Note: the PDK is modified. The flow below ran on ASAP7 with modified .lib files, in which the cells' delays, pin capacitances and power were randomly rescaled. The results are therefore not those of the original ASAP7. The other PDK files (.lef, .gds, wire RC) are unchanged.

File: config.mk
export PLATFORM = asap7
export DESIGN_NAME = chunked_cla_adder
export DESIGN_NICKNAME = d
export VERILOG_FILES = /design/src/rtl/chunked_add_pkg.sv /design/src/rtl/cla_chunk.sv /design/src/rtl/chunked_cla_adder.sv
export SDC_FILE = /design/constraint.sdc
export NUM_CORES = 1
export LEC_CHECK = 0
export BUFFER_PORTS_ARGS = -buffer_cell BUFx4_ASAP7_75t_R
export CAP_MARGIN = 40
export CORE_MARGIN = 2
export CORE_UTILIZATION = 40
export CORNER = WC
export DETAILED_ROUTE_END_ITERATION = 10
export MAX_ROUTING_LAYER = M5
export PLACE_DENSITY = 0.68
export SLEW_MARGIN = 20
export SYNTH_ARGS = -nofsm -noshare
export SYNTH_HDL_FRONTEND = slang
export SYNTH_SLANG_ARGS = --single-unit
export WC_NLDM_LIB_FILES = /design/modified/asap7sc7p5t_AO_RVT_SS_nldm_211120.lib /design/modified/asap7sc7p5t_INVBUF_RVT_SS_nldm_220122.lib /design/modified/asap7sc7p5t_OA_RVT_SS_nldm_211120.lib /design/modified/asap7sc7p5t_SIMPLE_RVT_SS_nldm_211120.lib /design/modified/asap7sc7p5t_SEQ_RVT_SS_nldm_220123.lib
File: constraint.sdc
# times in ps, capacitances in fF
create_clock -name clk -period 1634 [get_ports clk]
set_input_delay 81.7 -clock clk [delete_from_list [all_inputs] [get_ports clk]]
set_output_delay 81.7 -clock clk [all_outputs]
set_load 2 [all_outputs]
File: src/rtl/chunked_add_pkg.sv
// rtl/chunked_add_pkg.sv - shared state encoding and default sizes for the chunked adder
package chunked_add_pkg;

  typedef enum logic [1:0] {
    IDLE = 2'd0,
    RUN  = 2'd1,
    DONE = 2'd2
  } state_t;

  localparam int DEF_WIDTH = 16;
  localparam int DEF_CHUNK = 4;

endpackage

File: src/rtl/cla_chunk.sv
// rtl/cla_chunk.sv - combinational CHUNK-bit carry-lookahead adder slice
module cla_chunk #(
  parameter int CHUNK = 4
) (
  input  logic [CHUNK-1:0] a,
  input  logic [CHUNK-1:0] b,
  input  logic             cin,
  output logic [CHUNK-1:0] sum,
  output logic             cout
);

  logic [CHUNK-1:0] g;
  logic [CHUNK-1:0] p;
  logic [CHUNK:0]   c;

  assign g = a & b;
  assign p = a ^ b;

  // Flattened lookahead: carry into bit i+1 is built from generate/propagate terms directly.
  function automatic logic carry_at(input logic [CHUNK-1:0] gg, input logic [CHUNK-1:0] pp,
                                    input logic ci, input int i);
    logic acc;
    logic run;
    acc = gg[i];
    run = pp[i];
    for (int j = i - 1; j >= 0; j--) begin
      acc = acc | (run & gg[j]);
      run = run & pp[j];
    end
    return acc | (run & ci);
  endfunction

  assign c[0] = cin;

  for (genvar i = 0; i < CHUNK; i++) begin : g_carry
    assign c[i+1] = carry_at(g, p, cin, i);
  end

  assign sum  = p ^ c[CHUNK-1:0];
  assign cout = c[CHUNK];

endmodule

File: src/rtl/chunked_cla_adder.sv
// rtl/chunked_cla_adder.sv - multi-cycle adder summing one CHUNK per cycle with registered inter-chunk carry
module chunked_cla_adder
  import chunked_add_pkg::*;
#(
  parameter int WIDTH         = DEF_WIDTH,
  parameter int CHUNK         = DEF_CHUNK,
  parameter int APPROX_CHUNKS = 1
) (
  input  logic             clk,
  input  logic             rst,
  input  logic             in_valid,
  output logic             in_ready,
  input  logic [WIDTH-1:0] a,
  input  logic [WIDTH-1:0] b,
  input  logic             ci,
  input  logic             approx_en,
  output logic             out_valid,
  input  logic             out_ready,
  output logic [WIDTH:0]   s
);

  localparam int NCHUNK = WIDTH / CHUNK;
  localparam int KW     = (NCHUNK > 1) ? $clog2(NCHUNK) : 1;

  state_t           state;
  logic [WIDTH-1:0] a_q;
  logic [WIDTH-1:0] b_q;
  logic             approx_q;
  logic [KW-1:0]    k;
  logic             carry;
  logic [WIDTH:0]   sum_q;

  logic [CHUNK-1:0] a_k;
  logic [CHUNK-1:0] b_k;
  logic [CHUNK-1:0] cla_sum;
  logic [CHUNK-1:0] chunk_sum;
  logic             cla_cout;
  logic             chunk_cout;
  logic             approx_sel;
  logic             last;

  assign a_k        = a_q[int'(k)*CHUNK +: CHUNK];
  assign b_k        = b_q[int'(k)*CHUNK +: CHUNK];
  assign approx_sel = approx_q && (int'(k) < APPROX_CHUNKS);
  assign last       = (int'(k) == NCHUNK - 1);

  cla_chunk #(.CHUNK(CHUNK)) u_cla (
    .a    (a_k),
    .b    (b_k),
    .cin  (carry),
    .sum  (cla_sum),
    .cout (cla_cout)
  );

  // Approximate low chunks drop the incoming carry and only forward a guessed MSB carry.
  assign chunk_sum  = approx_sel ? (a_k | b_k) : cla_sum;
  assign chunk_cout = approx_sel ? (a_k[CHUNK-1] & b_k[CHUNK-1]) : cla_cout;

  always_ff @(posedge clk) begin
    if (rst) begin
      state     <= IDLE;
      a_q       <= '0;
      b_q       <= '0;
      approx_q  <= 1'b0;
      k         <= '0;
      carry     <= 1'b0;
      sum_q     <= '0;
      in_ready  <= 1'b1;
      out_valid <= 1'b0;
    end else begin
      case (state)
        IDLE: begin
          if (in_valid) begin
            a_q      <= a;
            b_q      <= b;
            approx_q <= approx_en;
            carry    <= ci;
            k        <= '0;
            sum_q    <= '0;
            in_ready <= 1'b0;
            state    <= RUN;
          end
        end
        RUN: begin
          sum_q[int'(k)*CHUNK +: CHUNK] <= chunk_sum;
          carry                         <= chunk_cout;
          if (last) begin
            sum_q[WIDTH] <= chunk_cout;
            k            <= '0;
            out_valid    <= 1'b1;
            state        <= DONE;
          end else begin
            k <= k + 1'b1;
          end
        end
        DONE: begin
          if (out_ready) begin
            out_valid <= 1'b0;
            in_ready  <= 1'b1;
            state     <= IDLE;
          end
        end
        default: state <= IDLE;
      endcase
    end
  end

  assign s = sum_q;

endmodule

File: asap7_excerpts/config.mk
# Some lines of asap7/config.mk
# A value set with ?= is a default, which the design's own settings replace.
export DONT_USE_CELLS          = *x1p*_ASAP7* *xp*_ASAP7*
export DONT_USE_CELLS          += SDF* ICG*
export IO_PLACER_H             ?= M4
export IO_PLACER_V             ?= M5
export PLACE_DENSITY ?= 0.60
export MIN_ROUTING_LAYER       ?= M2
export MIN_CLK_ROUTING_LAYER   ?= M4
export MAX_ROUTING_LAYER       ?= M7
File: asap7_excerpts/tech.lef
# Some lines of asap7/lef/asap7_tech_1x_201209.lef
LAYER M1
  TYPE ROUTING ;
  DIRECTION VERTICAL ;
  PITCH 0.036 ;
  WIDTH 0.018 ;
END M1
LAYER M2
  TYPE ROUTING ;
  DIRECTION HORIZONTAL ;
  WIDTH 0.018 ;
  PITCH 0.045 0.036 ;
END M2
LAYER M3
  TYPE ROUTING ;
  DIRECTION VERTICAL ;
  PITCH 0.036 ;
  WIDTH 0.018 ;
END M3
LAYER M4
  TYPE ROUTING ;
  DIRECTION HORIZONTAL ;
  PITCH 0.048 ;
  WIDTH 0.024 ;
END M4
LAYER M5
  TYPE ROUTING ;
  DIRECTION VERTICAL ;
  PITCH 0.048 ;
  WIDTH 0.024 ;
END M5
LAYER M6
  TYPE ROUTING ;
  DIRECTION HORIZONTAL ;
  PITCH 0.064 ;
  WIDTH 0.032 ;
END M6
LAYER M7
  TYPE ROUTING ;
  DIRECTION VERTICAL ;
  PITCH 0.064 ;
  WIDTH 0.032 ;
  TYPE ROUTING ;
  DIRECTION VERTICAL ;
END M7
# Some lines of asap7/lef/asap7sc7p5t_28_R_1x_220121a.lef
SITE asap7sc7p5t
  CLASS CORE ;
  SIZE 0.054 BY 0.270 ;
END asap7sc7p5t
File: asap7_excerpts/setRC.tcl
# Some lines of asap7/setRC.tcl
# Resistance in kohm and capacitance in fF, per um of wire. Final timing uses extracted values instead.
set_layer_rc -layer M2 -resistance 4.62311E-02 -capacitance 1.84542E-01
set_layer_rc -layer M3 -resistance 3.63251E-02 -capacitance 1.53955E-01
set_layer_rc -layer M4 -resistance 2.03083E-02 -capacitance 1.89434E-01
set_layer_rc -layer M5 -resistance 1.93005E-02 -capacitance 1.71593E-01
set_layer_rc -layer M6 -resistance 1.18619E-02 -capacitance 1.76146E-01
set_layer_rc -layer M7 -resistance 1.25311E-02 -capacitance 1.47030E-01
set_wire_rc -signal -resistance 3.23151E-02 -capacitance 1.73323E-01
set_wire_rc -clock -resistance 5.13971E-02 -capacitance 1.44549E-01
File: asap7_excerpts/modified/cells.lib
/* modified .lib: these are not the original PDK's values */
/* An excerpt, not the whole library; the values are the modified ones that the flow read. Cells:
   for some kinds of gate, the type with the most total area after synthesis (run 1). Some cells of
   the worst setup path after synthesis (run 1) are included. Delay tables are given for some arcs
   of that path, cut to the rows and columns near its slews and loads. Where several tables fit an
   arc's edges, the slowest sets its delay; tables that set no delay on this path are left out. The
   other tables are samples, cut to their first index points. All files have the units and
   conditions of the first. Other cells, attributes and tables are omitted. */
/* /design/modified/asap7sc7p5t_AO_RVT_SS_nldm_211120.lib (modified) */
library (asap7sc7p5t_AO_RVT_SS_nldm_211120) {
  delay_model : table_lookup;
  capacitive_load_unit (1,ff);
  leakage_power_unit : "1pW";
  time_unit : "1ps";
  voltage_unit : "1V";
  input_threshold_pct_fall : 50;
  input_threshold_pct_rise : 50;
  nom_voltage : 0.63;
  output_threshold_pct_fall : 50;
  output_threshold_pct_rise : 50;
  slew_lower_threshold_pct_fall : 10;
  slew_lower_threshold_pct_rise : 10;
  slew_upper_threshold_pct_fall : 90;
  slew_upper_threshold_pct_rise : 90;
  lu_table_template (delay_template_7x7_x1) {
    variable_1 : input_net_transition;
    variable_2 : total_output_net_capacitance;
  }
  cell (AO21x1_ASAP7_75t_R) {
    area : 0.08748;
    leakage_power () {
      value : 1164.77;
    }
    pin (Y) {
      direction : output;
      function : "(A1 * A2) + (B)";
      timing () {
        related_pin : "B";
        timing_sense : positive_unate;
        timing_type : combinational;
        when : "(!A1 * A2)";
        cell_fall (delay_template_7x7_x1) {
          index_1 ("40, 80, 160, 320");
          index_2 ("0.72, 1.44, 2.88");
          values ( \
            "36.8349, 41.1459, 48.5479", \
            "43.1522, 47.7757, 55.4926", \
            "52.2391, 57.1044, 65.0799", \
            "64.8615, 70.1976, 78.6921" \
          );
        }
      }
    }
    pin (A1) {
      direction : input;
      capacitance : 0.529941;
    }
    pin (A2) {
      direction : input;
      capacitance : 0.5441;
    }
    pin (B) {
      direction : input;
      capacitance : 0.545015;
    }
  }
}
/* /design/modified/asap7sc7p5t_INVBUF_RVT_SS_nldm_220122.lib (modified) */
library (asap7sc7p5t_INVBUF_RVT_SS_nldm_211120) {
  lu_table_template (delay_template_7x7_x1) {
    variable_1 : input_net_transition;
    variable_2 : total_output_net_capacitance;
  }
  power_lut_template (power_template_7x7_x1) {
    variable_1 : input_transition_time;
    variable_2 : total_output_net_capacitance;
  }
  cell (BUFx2_ASAP7_75t_R) {
    area : 0.0729;
    leakage_power () {
      value : 1018.39;
    }
    pin (Y) {
      direction : output;
      function : "A";
      timing () {
        related_pin : "A";
        timing_sense : positive_unate;
        timing_type : combinational;
        cell_fall (delay_template_7x7_x1) {
          index_1 ("10, 20");
          index_2 ("2.88, 5.76");
          values ( \
            "34.3141, 42.3041", \
            "37.9831, 45.9623" \
          );
        }
      }
      internal_power () {
        related_pin : "A";
        rise_power (power_template_7x7_x1) {
          index_1 ("5, 10");
          index_2 ("1.44, 2.88");
          values ( \
            "0.175276, 0.183259", \
            "0.172852, 0.180568" \
          );
        }
      }
    }
    pin (A) {
      direction : input;
      capacitance : 0.4052;
    }
  }
  cell (INVx1_ASAP7_75t_R) {
    area : 0.04374;
    leakage_power () {
      value : 311.15;
    }
    pin (Y) {
      direction : output;
      function : "!A";
      timing () {
        related_pin : "A";
        timing_sense : negative_unate;
        timing_type : combinational;
        cell_fall (delay_template_7x7_x1) {
          index_1 ("80, 160");
          index_2 ("0.72, 1.44, 2.88");
          values ( \
            "25.1936, 33.5451, 45.7889", \
            "34.0924, 45.6246, 62.4961" \
          );
        }
      }
    }
    pin (A) {
      direction : input;
      capacitance : 0.64243;
    }
  }
}
/* /design/modified/asap7sc7p5t_OA_RVT_SS_nldm_211120.lib (modified) */
library (asap7sc7p5t_OA_RVT_SS_nldm_211120) {
  lu_table_template (delay_template_7x7_x1) {
    variable_1 : input_net_transition;
    variable_2 : total_output_net_capacitance;
  }
  power_lut_template (power_template_7x7_x1) {
    variable_1 : input_transition_time;
    variable_2 : total_output_net_capacitance;
  }
  cell (OA211x2_ASAP7_75t_R) {
    area : 0.11664;
    leakage_power () {
      value : 2087.59;
    }
    pin (Y) {
      direction : output;
      function : "(A1 * B * C) + (A2 * B * C)";
      internal_power () {
        related_pin : "C";
        when : "(!A1 * A2 * B)";
        rise_power (power_template_7x7_x1) {
          index_1 ("5, 10, 20");
          index_2 ("1.44, 2.88");
          values ( \
            "0.132668, 0.136144", \
            "0.132044, 0.135531", \
            "0.130945, 0.134709" \
          );
        }
      }
    }
    pin (A1) {
      direction : input;
      capacitance : 0.420842;
    }
    pin (A2) {
      direction : input;
      capacitance : 0.447705;
    }
    pin (B) {
      direction : input;
      capacitance : 0.339396;
    }
    pin (C) {
      direction : input;
      capacitance : 0.348895;
    }
  }
  cell (OA21x2_ASAP7_75t_R) {
    area : 0.10206;
    pin (Y) {
      direction : output;
      function : "(A1 * B) + (A2 * B)";
      timing () {
        related_pin : "A1";
        timing_sense : positive_unate;
        timing_type : combinational;
        cell_fall (delay_template_7x7_x1) {
          index_1 ("5, 10, 20");
          index_2 ("1.44, 2.88, 5.76");
          values ( \
            "33.8051, 38.7293, 46.8032", \
            "34.9612, 39.8824, 47.9595", \
            "37.0956, 42.0314, 50.1032" \
          );
        }
      }
    }
    pin (A1) {
      direction : input;
      capacitance : 0.477095;
    }
    pin (A2) {
      direction : input;
      capacitance : 0.504919;
    }
    pin (B) {
      direction : input;
      capacitance : 0.494395;
    }
  }
}
/* /design/modified/asap7sc7p5t_SIMPLE_RVT_SS_nldm_211120.lib (modified) */
library (asap7sc7p5t_SIMPLE_RVT_SS_nldm_211120) {
  lu_table_template (delay_template_7x7_x1) {
    variable_1 : input_net_transition;
    variable_2 : total_output_net_capacitance;
  }
  cell (AND2x2_ASAP7_75t_R) {
    area : 0.08748;
    leakage_power () {
      value : 2055.2;
    }
    pin (Y) {
      direction : output;
      function : "(A * B)";
      timing () {
        related_pin : "B";
        timing_sense : positive_unate;
        timing_type : combinational;
        cell_fall (delay_template_7x7_x1) {
          index_1 ("5, 10, 20");
          index_2 ("1.44, 2.88");
          values ( \
            "41.5807, 48.4615", \
            "43.9948, 50.8614", \
            "49.2146, 56.0777" \
          );
        }
      }
    }
    pin (A) {
      direction : input;
      capacitance : 0.371422;
    }
    pin (B) {
      direction : input;
      capacitance : 0.407022;
    }
  }
  cell (FAx1_ASAP7_75t_R) {
    area : 0.20412;
    leakage_power () {
      value : 1781.92;
    }
    pin (CON) {
      direction : output;
      function : "(!A * !B) + (!A * !CI) + (!B * !CI)";
      timing () {
        related_pin : "CI";
        timing_sense : negative_unate;
        timing_type : combinational;
        when : "(!A * B)";
        cell_rise (delay_template_7x7_x1) {
          index_1 ("40, 80");
          index_2 ("0.72, 1.44, 2.88");
          values ( \
            "54.5674, 67.9829, 94.9323", \
            "70.0687, 86.0035, 112.666" \
          );
        }
      }
    }
    pin (SN) {
      direction : output;
      function : "(A * B * !CI) + (A * !B * CI) + (!A * B * CI) + (!A * !B * !CI)";
    }
    pin (A) {
      direction : input;
      capacitance : 1.53009;
    }
    pin (B) {
      direction : input;
      capacitance : 1.67419;
    }
    pin (CI) {
      direction : input;
      capacitance : 1.27045;
    }
  }
  cell (NAND2x1_ASAP7_75t_R) {
    area : 0.08748;
    leakage_power () {
      value : 591.542;
    }
    pin (Y) {
      direction : output;
      function : "(!A) + (!B)";
      timing () {
        related_pin : "A";
        timing_sense : negative_unate;
        timing_type : combinational;
        cell_rise (delay_template_7x7_x1) {
          index_1 ("10, 20, 40");
          index_2 ("0.72, 1.44");
          values ( \
            "17.5921, 22.6614", \
            "21.3383, 26.3768", \
            "28.3997, 34.17" \
          );
        }
      }
    }
    pin (A) {
      direction : input;
      capacitance : 0.924899;
    }
    pin (B) {
      direction : input;
      capacitance : 0.924444;
    }
  }
  cell (NOR2x1_ASAP7_75t_R) {
    area : 0.08748;
    leakage_power () {
      value : 608.639;
    }
    pin (Y) {
      direction : output;
      function : "(!A * !B)";
      timing () {
        related_pin : "A";
        timing_sense : negative_unate;
        timing_type : combinational;
        cell_fall (delay_template_7x7_x1) {
          index_1 ("10, 20, 40");
          index_2 ("1.44, 2.88, 5.76");
          values ( \
            "19.8597, 28.0059, 44.0502", \
            "24.0745, 32.209, 48.2826", \
            "32.3132, 40.9946, 56.8458" \
          );
        }
      }
    }
    pin (A) {
      direction : input;
      capacitance : 0.902597;
    }
    pin (B) {
      direction : input;
      capacitance : 0.917428;
    }
  }
  cell (OR2x2_ASAP7_75t_R) {
    area : 0.08748;
    leakage_power () {
      value : 1199.91;
    }
    pin (Y) {
      direction : output;
      function : "(A) + (B)";
      timing () {
        related_pin : "A";
        timing_sense : positive_unate;
        timing_type : combinational;
        cell_rise (delay_template_7x7_x1) {
          index_1 ("5, 10, 20");
          index_2 ("1.44, 2.88");
          values ( \
            "28.6251, 34.4477", \
            "30.6914, 36.5085", \
            "34.6068, 40.4088" \
          );
        }
      }
    }
    pin (A) {
      direction : input;
      capacitance : 0.520337;
    }
    pin (B) {
      direction : input;
      capacitance : 0.535503;
    }
  }
  cell (XNOR2x1_ASAP7_75t_R) {
    area : 0.17496;
    leakage_power () {
      value : 1960.94;
    }
    pin (Y) {
      direction : output;
      function : "(A * B) + (!A * !B)";
      timing () {
        related_pin : "A";
        timing_sense : positive_unate;
        timing_type : combinational;
        when : "B";
        cell_rise (delay_template_7x7_x1) {
          index_1 ("5, 10, 20");
          index_2 ("0.72, 1.44");
          values ( \
            "43.0483, 48.2353", \
            "45.2366, 50.3031", \
            "50.4728, 55.3525" \
          );
        }
      }
    }
    pin (A) {
      direction : input;
      capacitance : 1.54634;
    }
    pin (B) {
      direction : input;
      capacitance : 1.55613;
    }
  }
}
/* /design/modified/asap7sc7p5t_SEQ_RVT_SS_nldm_220123.lib (modified) */
library (asap7sc7p5t_SEQ_RVT_SS_nldm_220123) {
  lu_table_template (delay_template_7x7) {
    variable_1 : input_net_transition;
    variable_2 : total_output_net_capacitance;
  }
  power_lut_template (passive_power_template_7x1) {
    variable_1 : input_transition_time;
  }
  cell (DFFHQNx1_ASAP7_75t_R) {
    area : 0.2916;
    leakage_power () {
      value : 2613.04;
    }
    pin (QN) {
      direction : output;
      function : "IQN";
      timing () {
        related_pin : "CLK";
        timing_sense : non_unate;
        timing_type : rising_edge;
        cell_fall (delay_template_7x7) {
          index_1 ("5, 10, 20");
          index_2 ("1.44, 2.88, 5.76");
          values ( \
            "98.8819, 115.622, 139.992", \
            "101.197, 117.953, 142.331", \
            "105.829, 122.573, 146.961" \
          );
        }
      }
    }
    pin (CLK) {
      direction : input;
      capacitance : 0.437705;
      internal_power () {
        when : "(!D * !QN)";
        fall_power (passive_power_template_7x1) {
          index_1 ("5, 10");
          values ( \
            "0.546075, 0.543531" \
          );
        }
      }
    }
    pin (D) {
      direction : input;
      capacitance : 0.514231;
    }
    ff (IQN,IQNN) {
      clocked_on : "CLK";
      next_state : "!D";
    }
  }
}
The following results are with the modified .lib, not the original.
# Use of the excerpt's cells after synthesis (run 1)
# synth_cell_usage
cell_type,n,total_area_um2
DFFHQNx1,57,16.621
OA211x2,45,5.249
BUFx2,55,4.010
NAND2x1,36,3.149
AND2x2,24,2.100
OA21x2,18,1.837
INVx1,39,1.706
OR2x2,15,1.312
AO21x1,11,0.962
NOR2x1,8,0.700
FAx1,2,0.408
XNOR2x1,2,0.350
other types (21),58,7.421
all cells,370,45.825

# Slew, load and delay along the worst setup path after synthesis (run 1)
# Ideal clock, no wire load.
# synth_path_start
path_kind,reg-to-reg
launch_clock_arrival_ps,0.0
# synth_path_arcs
cell_type,pins,edge_in_out,input_slew_ps,fanout,load_cap_fF,cell_delay_ps
DFFHQNx1,CLK to QN,rise to fall,0.0,4,3.70,120.2
BUFx12f,A to Y,fall to fall,80.0,10,7.30,47.3
BUFx12f,A to Y,fall to fall,17.4,10,5.85,28.5
BUFx2,A to Y,fall to fall,13.0,10,5.75,43.4
NAND2x1,A to Y,fall to rise,35.8,1,0.34,24.0
OA211x2,B to Y,rise to rise,25.2,1,0.88,38.8
NOR2x1,A to Y,rise to fall,17.7,2,2.60,29.7
FAx1,B to CON,fall to rise,38.8,3,1.85,79.8
INVx1,A to Y,rise to fall,127.1,1,1.27,38.3
FAx1,CI to CON,fall to rise,42.3,3,2.78,94.1
FAx1,CON to SN,rise to fall,156.9,3,1.55,78.8
AO21x1,B to Y,fall to fall,93.5,1,0.49,43.2
OA21x2,B to Y,fall to fall,14.3,2,1.41,26.2
AND2x2,B to Y,fall to fall,16.5,1,0.48,42.8
OA21x2,A1 to Y,fall to fall,17.7,1,0.51,33.4
# synth_path_end
arrival_ps,768.4
t_required_ps,1622.6
slack_ps,854.2

The following results are with the modified .lib, not the original.
==> flow_summary.ini, run 1 <==
[grt]
grt_use_m2_pct = 10.7
gr-usage-m3_pct = 8.61
grt-ovfl-total = 0
grtUsageTotal_pct = 6.48
grt.busiest_layer = M2
grt_max_degree = 58
grt_pass1_wl_um = 1390
grt_pass1_vias = 2786
m4_usage_pct = 3.06

[synthesis]
syn_nets = 410
ys_ff_latch = 57
ys.flop_type = DFFHQNx1
synth_area_um2 = 45.8
synthCells = 370
seq_area_frac_synth_pct = 36.3
yosysUniqueCellTypes = 33
ys_warn_count = 1
async_reset_ff_share_pct = 0
syn_avg_cell_area_um2 = 0.124

[finish]
fin_area_um2 = 51.6
final_layout_size_suffix_gt1_share_pct = 49.1
n_antenna_cell = 0
nets = 420
final_util_pct = 46.1
fin_cells = 463
area_growth_pct = 12.7

[power]
power.switching_mw = 0.0219
clkPwrFrac_pct = 34.5
comb_power_share_pct = 20.3
swShare_pct = 22.1
peakVddDrop_mv = 0.577
p_int_mw = 0.0766
pwr_density_cell_mw_per_mm2 = 1920
seq_power_share_pct = 45.3
p_leak_nw = 485

[timing]
worst_slew_pin_slew_ps = 236
fin_skew_ps = 4.91
grt_setup_unrepaired = false
period_share_pct = 52.8
timing_max_transition_violations_final = 0
tns_ps = 0
max_freq_mhz = 1160
slew_headroom_pct = 26.3
period_minus_slack_ps = 863
hold_violations = 0
fin_ws_ps = 771
setup_viol = 0

[setup_path]
required_ps = 1697
cp_slowest_stage_delay_ps = 200
crit_type = register to register
critPathLaunchType = register
timing.critical_path.to_type = register
path_max_fanout = 16
critPathBufInv = 2
cp_top_family = adder cells
cp_cell_sequence = INVx2, OA211x2, NOR2x1, FAx1, INVx1, FAx1, AO21x1, OA21x2, AND2x2, OA21x2
critPathSlowestCell = DFFHQNx1
worstPathArrival_ps = 926

[floorplanning]
io_pins = 57
rows = 39
design.die.area_um2 = 216
dieWidth_um = 14.7
initial_core_util_pct = 40.9
die_h_um = 14.7
coreArea_um2 = 112

[placement]
portBuffers = 56
pre_cts_ws_ps = 770
dpl.cell_count = 445
place_area_um2 = 49.1
finalWeightedCongestion = 0.611
dp_hpwl_um = 652

[routing]
wire_per_inst_um = 1.85
via_per_inst = 6.47
vias = 2994
dr.pass1.iters = 4
antenna_left = 0
routed_wl_um = 855
drc = 0
drt-initial-drc-count = 92

[clocking]
cts_sinks = 57
cts_tree = done
cts_buffer_depth = 2
postCtsSetupBuffers = 0
post_cts_resized = 0
numCtsBuffers = 9
ctsHtreeMaxLevel = 3
root_buffer = BUFx4
clkLatencyLatePin_ps = 86
cts.clk_slew.worst_paths_ps = 30
hold_buffers = 0

[run]
maxCapViolCount = 0

[run_status]
status = complete, no violations

[hold_path]
holdCritPathClass = input pin to register
-- synthesized netlist by cell type (all sizes together), types with 3 or more instances --
master	instances	area, um^2
OAI21	3	0.350
OA21	18	1.84
OR2	15	1.31
OR3	7	0.612
OA211	45	5.25
AND3	9	0.787
AO211	4	0.933
AOI211	4	0.700
DFFHQN	57	16.6
AO32	6	0.700
INV	41	1.82
NOR2	8	0.700
AND4	3	0.321
NAND2	36	3.15
BUF	61	4.94
AO21	11	0.962
AND2	24	2.10
-- cell usage in the layout, fill, tap and decap left out, drive strengths merged --
cell    Yosys  final
AO21       11     11
AO211       4      4
NOR2        8      8
AO32        6      6
OR2        15     15
NAND3       1      1
XNOR2       2      2
DFFHQN     57     57
MAJ         1      1
INV        41     42
NAND2      36     36
OA31        1      1
NOR3        2      2
OR4         2      2
AO22        2      2
OR3         7      7
AND4        3      3
FA          2      2
OA211      45     45
BUF        61     75
AOI21       2      2
AOI211      4      4
OAI21       3      3
AOI22       2      2
AND3        9      9
AND2       24     24
OA21       18     18
AO221       1      1
-- power groups by stage --
| stage | logic (mW) | clock network (mW) | registers, mW |
|---|---|---|---|
| after detailed placement | 0.0198 | 0 | 0.0462 |
| after floorplan | 0.0186 | 0 | 0.0454 |
| final | 0.0201 | 0.0341 | 0.0448 |
| after global routing | 0.0212 | 0.0356 | 0.0449 |
| after global placement | 0.0196 | 0 | 0.0462 |
| after CTS | 0.0198 | 0.0344 | 0.0448 |
-- layout make-up --
type | count | area [um^2]
fill | 562 | 60.4
multi-input combinational | 211 | 22.4
sequential | 57 | 16.6
timing repair buffer | 60 | 6.39
tap | 78 | 2.27
clock buffer | 15 | 2.00
inverter | 41 | 1.84
clock inverter | 1 | 0.0583
-- sequential cells by signal (all words and copies together), names as in the netlist --
name / flops
out_valid: 1
approx_q: 1
state: 2
carry: 1
a_q: 16
b_q: 16
in_ready: 1
s: 17
k: 2
-- worst paths after layout --
check                                        from                    end  slack [ps]  depth (start not counted)
worst max register to register  k[1]$_SDFFE_PP0P_      s[5]$_SDFFE_PP0P_         771                         10
worst max-delay path            k[1]$_SDFFE_PP0P_      s[5]$_SDFFE_PP0P_         771                         10
worst min-delay path                          rst  state[0]$_SDFFE_PP0P_          16                          2
worst min register to register  s[2]$_SDFFE_PP0P_      s[2]$_SDFFE_PP0P_         115                          2
-- logic make-up after synthesis --
| kind of cell | share of synthesized area [%] |
|---|---|
| AND/OR/NAND/NOR | 21.1 |
| buffers and inverters | 14.8 |
| AO/OA/AOI/OAI | 25.9 |
| flip-flops | 36.3 |
| adder cells (fa/ha/maj) | 1.18 |
| XOR/XNOR | 0.764 |
-- metal layers --
metal / routed length, um / vias to the layer above
M7: 0 / -
M6: 0 / 0
M5: 52 / 0
M4: 90 / 37
M3: 369 / 149
M2: 343 / 1583
M1: - / 1225
-- through the flow --
step | hold slack [ps] | power, mW
4_1_cts | 14.2 | 0.0991
2_1_floorplan | 96.4 | 0.0640
6_report | 15.7 | 0.0990
3_3_place_gp | 113 | 0.0658
5_1_grt | 10.3 | 0.102
3_5_place_dp | 113 | 0.0660
No activity file was read; power rests on OpenSTA's default activity.
==> inputs of run 2 (changes only) <==
==> constraint.sdc (replaced) <==
# times in ps, capacitances in fF
create_clock -name clk -period 855 [get_ports clk]
set_input_delay 42.75 -clock clk [delete_from_list [all_inputs] [get_ports clk]]
set_output_delay 42.75 -clock clk [all_outputs]
set_load 2 [all_outputs]
The following results are with the modified .lib, not the original.
==> run 2 against run 1 <==
- worst hold slack got worse by 8.2 ps
- total power rose by 100%
- register-to-register slack got worse by 690 ps
- die area did not move
- worst setup slack got worse by 690 ps
- sequential power rose by 89%
==> flow_summary.ini, run 2 (synthesized netlist as in run 1, its figures left out) <==
[timing]
worst_slew_pin_slew_ps = 180
timing_max_transition_violations_final = 0
hold_violations = 0
period_minus_slack_ps = 772
slew_headroom_pct = 43.7
max_freq_mhz = 1290
grt_setup_unrepaired = false
fin_skew_ps = 4.59
setup_viol = 0
tns_ps = 0
fin_ws_ps = 82.8
period_share_pct = 90.3

[clocking]
numCtsBuffers = 9
root_buffer = BUFx4
ctsHtreeMaxLevel = 3
cts.clk_slew.worst_paths_ps = 29
clkLatencyLatePin_ps = 86
cts_buffer_depth = 2
post_cts_resized = 0
cts_sinks = 57
cts_tree = done

[floorplanning]
design.die.area_um2 = 216
rows = 39
die_h_um = 14.7
coreArea_um2 = 112
dieWidth_um = 14.7
io_pins = 57
initial_core_util_pct = 40.9

[setup_path]
cp_top_family = adder cells
path_max_fanout = 15
critPathLaunchType = register
critPathSlowestCell = FAx1
cp_cell_sequence = NAND2x1, OA211x2, NOR2x1, FAx1, INVx1, FAx1, AO21x1, OA21x2, AND2x2, OA21x2
worstPathArrival_ps = 857
reg2reg_slack_ps = 83
cp_slowest_stage_delay_ps = 194
critPathBufInv = 1
required_ps = 940
timing.critical_path.to_type = register
crit_type = register to register

[routing]
antenna_left = 0
dr.pass1.iters = 3
routed_wl_um = 874
wl_m4_um = 88
m3_wirelength_um = 375
vias = 3072
wire_per_inst_um = 1.78
drc = 0
drt-m2-wl_um = 358
via_per_inst = 6.26
drt-initial-drc-count = 97

[grt]
grt_pass1_vias = 2841
grt-ovfl-total = 0
grt_pass1_wl_um = 1390
grtUsageTotal_pct = 6.63
grt_max_degree = 62

[placement]
pre_cts_ws_ps = 89.5
dp_hpwl_um = 648
dpl.cell_count = 449
portBuffers = 56
finalWeightedCongestion = 0.617

[finish]
mostFrequentLayoutCells = BUFx4 (66), DFFHQNx1 (56), OA211x2 (45)
nets = 449
fin_cells = 491
largest_register_ffs = 17
final_layout_size_suffix_gt1_share_pct = 52.5
area_growth_pct = 17.8
n_antenna_cell = 0
final_common_cell = BUFx4

[run_status]
status = complete, no violations

[power]
pwr_density_cell_mw_per_mm2 = 3730
peakVddDrop_mv = 1.27
p_leak_nw = 504

[run]
maxCapViolCount = 0

[hold_path]
holdCritPathClass = input pin to register
## run 2: final timing paths
kind / from / end / cells after the start
setup reg to reg: k[0]$_SDFFE_PP0P_ / s[5]$_SDFFE_PP0P_ / 10
hold reg to reg: s[6]$_SDFFE_PP0P_ / s[6]$_SDFFE_PP0P_ / 2
hold / removal: a[3] / a_q[3]$_SDFFE_PP0P_ / 2
setup / recovery: k[0]$_SDFFE_PP0P_ / s[5]$_SDFFE_PP0P_ / 10
## run 2: metal layers
metal | vias up | part of all wire, % | track usage, %
M1 | 1283 | - | -
M2 | 1612 | 41 | 11.2
M3 | 136 | 43 | 8.41
M4 | 41 | 10 | 2.95
M5 | 0 | 5.8 | 2.74
M6 | 0 | 0 | -
M7 | - | 0 | -
## run 2: cell type report
class                   count  area [um^2]
clock buffers              15         2.33
fillers                   587         58.0
inverters                  41         1.84
multi-input cells         211         22.4
flip-flops and latches     57         16.6
well taps                  78         2.27
repair buffers             89         8.47
## run 2: per-stage QoR
step                      utilization, %  power, mW  instance area [um^2]  hold WS [ps]
after floorplan                        -      0.122                  45.8          57.4
after global placement              44.0      0.125                  49.3          73.6
after detailed placement            44.1      0.127                  49.5          74.6
after CTS                           46.5      0.200                  52.1          3.82
after global routing                48.2      0.207                  54.0         0.881
final                               48.2      0.201                  54.0          7.52
## run 2: power breakdown
group | internal, mW | total (mW) | switching, mW
combinational | 0.0230 | 0.0415 | 0.0182
clock | 0.0535 | 0.0749 | 0.0214
sequential | 0.0816 | 0.0848 | 0.00306
## run 2: timing repair
action,4_1_cts,5_1_grt
endpoints found under the hold margin,3,21
hold buffers,4,21
setup buffers,0,0
==> inputs of run 3 (changes only) <==
--- a/config.mk
+++ b/config.mk
@@ -7,6 +7,7 @@
 export LEC_CHECK = 0
 export BUFFER_PORTS_ARGS = -buffer_cell BUFx4_ASAP7_75t_R
 export CAP_MARGIN = 40
+export CORE_ASPECT_RATIO = 0.6
 export CORE_MARGIN = 2
 export CORE_UTILIZATION = 40
 export CORNER = WC
The following results are with the modified .lib, not the original.
==> run 3 against run 2 <==
- sequential share of layout area rose by 1.4 points
- sequential cell count unchanged
- largest cell class unchanged
- largest power group unchanged
- total power decreased by 7.3%
- clock skew rose by 0.16 ps
- worst hold slack lost 4.5 ps
==> flow_summary.ini, run 3 (synthesized netlist as in run 1, its figures left out) <==
[run_status]
status = complete, no violations

[finish]
final_layout_size_suffix_gt1_share_pct = 50.6
fin_cells = 457
n_antenna_cell = 0
area_growth_pct = 12.6
fin_area_um2 = 51.6
final_common_cell = BUFx4
largest_register_ffs = 17
nets = 432
mostFrequentLayoutCells = BUFx4 (68), DFFHQNx1 (56), OA211x2 (45)

[routing]
drc = 0
antenna_left = 0
via_per_inst = 6.85
dr.pass1.iters = 3
routed_wl_um = 939
vias = 3132
wire_per_inst_um = 2.05
drt-initial-drc-count = 62

[grt]
grt_pass1_wl_um = 1480
grt_max_degree = 58
grt-ovfl-total = 0
grt_pass1_vias = 2806
grtUsageTotal_pct = 6.87

[timing]
fin_skew_ps = 4.76
tns_ps = 0
max_freq_mhz = 1280
grt_setup_unrepaired = false
slew_headroom_pct = 43.8
timing_max_transition_violations_final = 0
period_minus_slack_ps = 780
worst_slew_pin_slew_ps = 180
setup_viol = 0
period_share_pct = 91.2
hold_violations = 0

[setup_path]
required_ps = 938
path_max_fanout = 16
crit_type = register to register
worstPathArrival_ps = 863
crit_start = k[0]$_SDFFE_PP0P_
critPathSlowestCell = FAx1
cp_cell_sequence = NAND2x1, OA211x2, NOR2x1, FAx1, INVx1, FAx1, AO21x1, OA21x2, AND2x2, OA21x2
critPathBufInv = 1
cp_slowest_stage_delay_ps = 193
r2r_cells = 10
cp.depth = 10
crit-reg2reg-launch = k[0]$_SDFFE_PP0P_
reg2reg_slack_ps = 75
r2r-end = s[5]$_SDFFE_PP0P_
cp_top_family = adder cells
critPathLaunchType = register
timing.critical_path.to_type = register

[clocking]
clkLatencyLatePin_ps = 86
ctsHtreeMaxLevel = 3
numCtsBuffers = 9
root_buffer = BUFx4
post_cts_resized = 0
cts_tree = done
cts.clk_slew.worst_paths_ps = 29
cts_buffer_depth = 2
cts_sinks = 57

[hold_path]
holdCritPathClass = input pin to register
hold_path_end = s[1]$_SDFFE_PP0P_
worstHoldStart = rst
hold_path_depth = 3

[placement]
portBuffers = 56
finalWeightedCongestion = 0.596
place_area_um2 = 48.9
dpl.cell_count = 430
dp_hpwl_um = 713

[power]
power.switching_mw = 0.0424
pwr_density_cell_mw_per_mm2 = 3610
swShare_pct = 22.7
p_leak_nw = 487
clkPwrFrac_pct = 32.9
peakVddDrop_mv = 1.29
seq_power_share_pct = 45.5
comb_power_share_pct = 21.6
p_int_mw = 0.144

[floorplanning]
rows = 30
design.die.area_um2 = 219
coreArea_um2 = 111
io_pins = 57
die_h_um = 12.3
initial_core_util_pct = 41.2
dieWidth_um = 17.8

[run]
maxCapViolCount = 0
-- run 3: cell count changes in the layout (fill, tap and decap cells not counted), sizes merged --
cell	change
INV	+2
BUF	-18
-- run 3: tightest hold or removal path, cell delays in order --
cell,delay (ps)
BUFx2,19
BUFx4,36
NOR2x1,19
-- run 3: worst max-delay path by stage --
stage	slack, ps	to
2_1_floorplan	75	s[5]$_SDFFE_PP0P_
3_3_place_gp	106	s[5]$_SDFFE_PP0P_
3_5_place_dp	84	s[5]$_SDFFE_PP0P_
4_1_cts	81	s[5]$_SDFFE_PP0P_
5_1_grt	52	s[5]$_SDFFE_PP0P_
6_report	75	s[5]$_SDFFE_PP0P_
-- run 3: timing repair --
| action | in CTS | in global routing |
|---|---|---|
| hold endpoints to repair | 3 | 6 |
| setup buffers | 0 | 0 |
| endpoints found under the setup margin | 0 | 0 |
| hold buffers | 3 | 6 |
-- run 3: through the flow --
step                total power [mW]  hold WS [ps]  util (%)  worst slack, ps
global placement               0.126          74.2      44.0              106
global route                   0.192         0.110      46.4             52.2
detailed placement             0.126          74.3      44.0             84.0
finish                         0.187          2.98      46.4             75.3
CTS                            0.186          1.79      45.9             80.5
floorplan                      0.122          57.4         -             75.2
-- run 3: cell type report --
class                   instances  area [um^2]
clock buffers                  14         1.81
clock inverters                 2        0.117
fillers                       566         59.5
inverters                      41         1.84
multi-input cells             211         22.4
flip-flops and latches         57         16.6
well taps                      60         1.75
repair buffers                 72         7.01
-- run 3: power by group through the flow --
| stage | Combinational [mW] | Sequential [mW] | Clock, mW |
|---|---|---|---|
| after floorplan | 0.0353 | 0.0867 | 0 |
| after global placement | 0.0382 | 0.0876 | 0 |
| after detailed placement | 0.0385 | 0.0876 | 0 |
| after CTS | 0.0388 | 0.0849 | 0.0618 |
| after global routing | 0.0423 | 0.0851 | 0.0644 |
| final | 0.0403 | 0.0849 | 0.0613 |
-- run 3: per-layer routing --
metal,routed length [um],part of all wire (%),track usage (%),vias up
M7,0,0,-,-
M1,-,-,-,1250
M5,44,4.7,1.80,0
M3,352,37,7.77,192
M2,424,45,13.4,1655
M6,0,0,-,0
M4,117,12,3.16,35
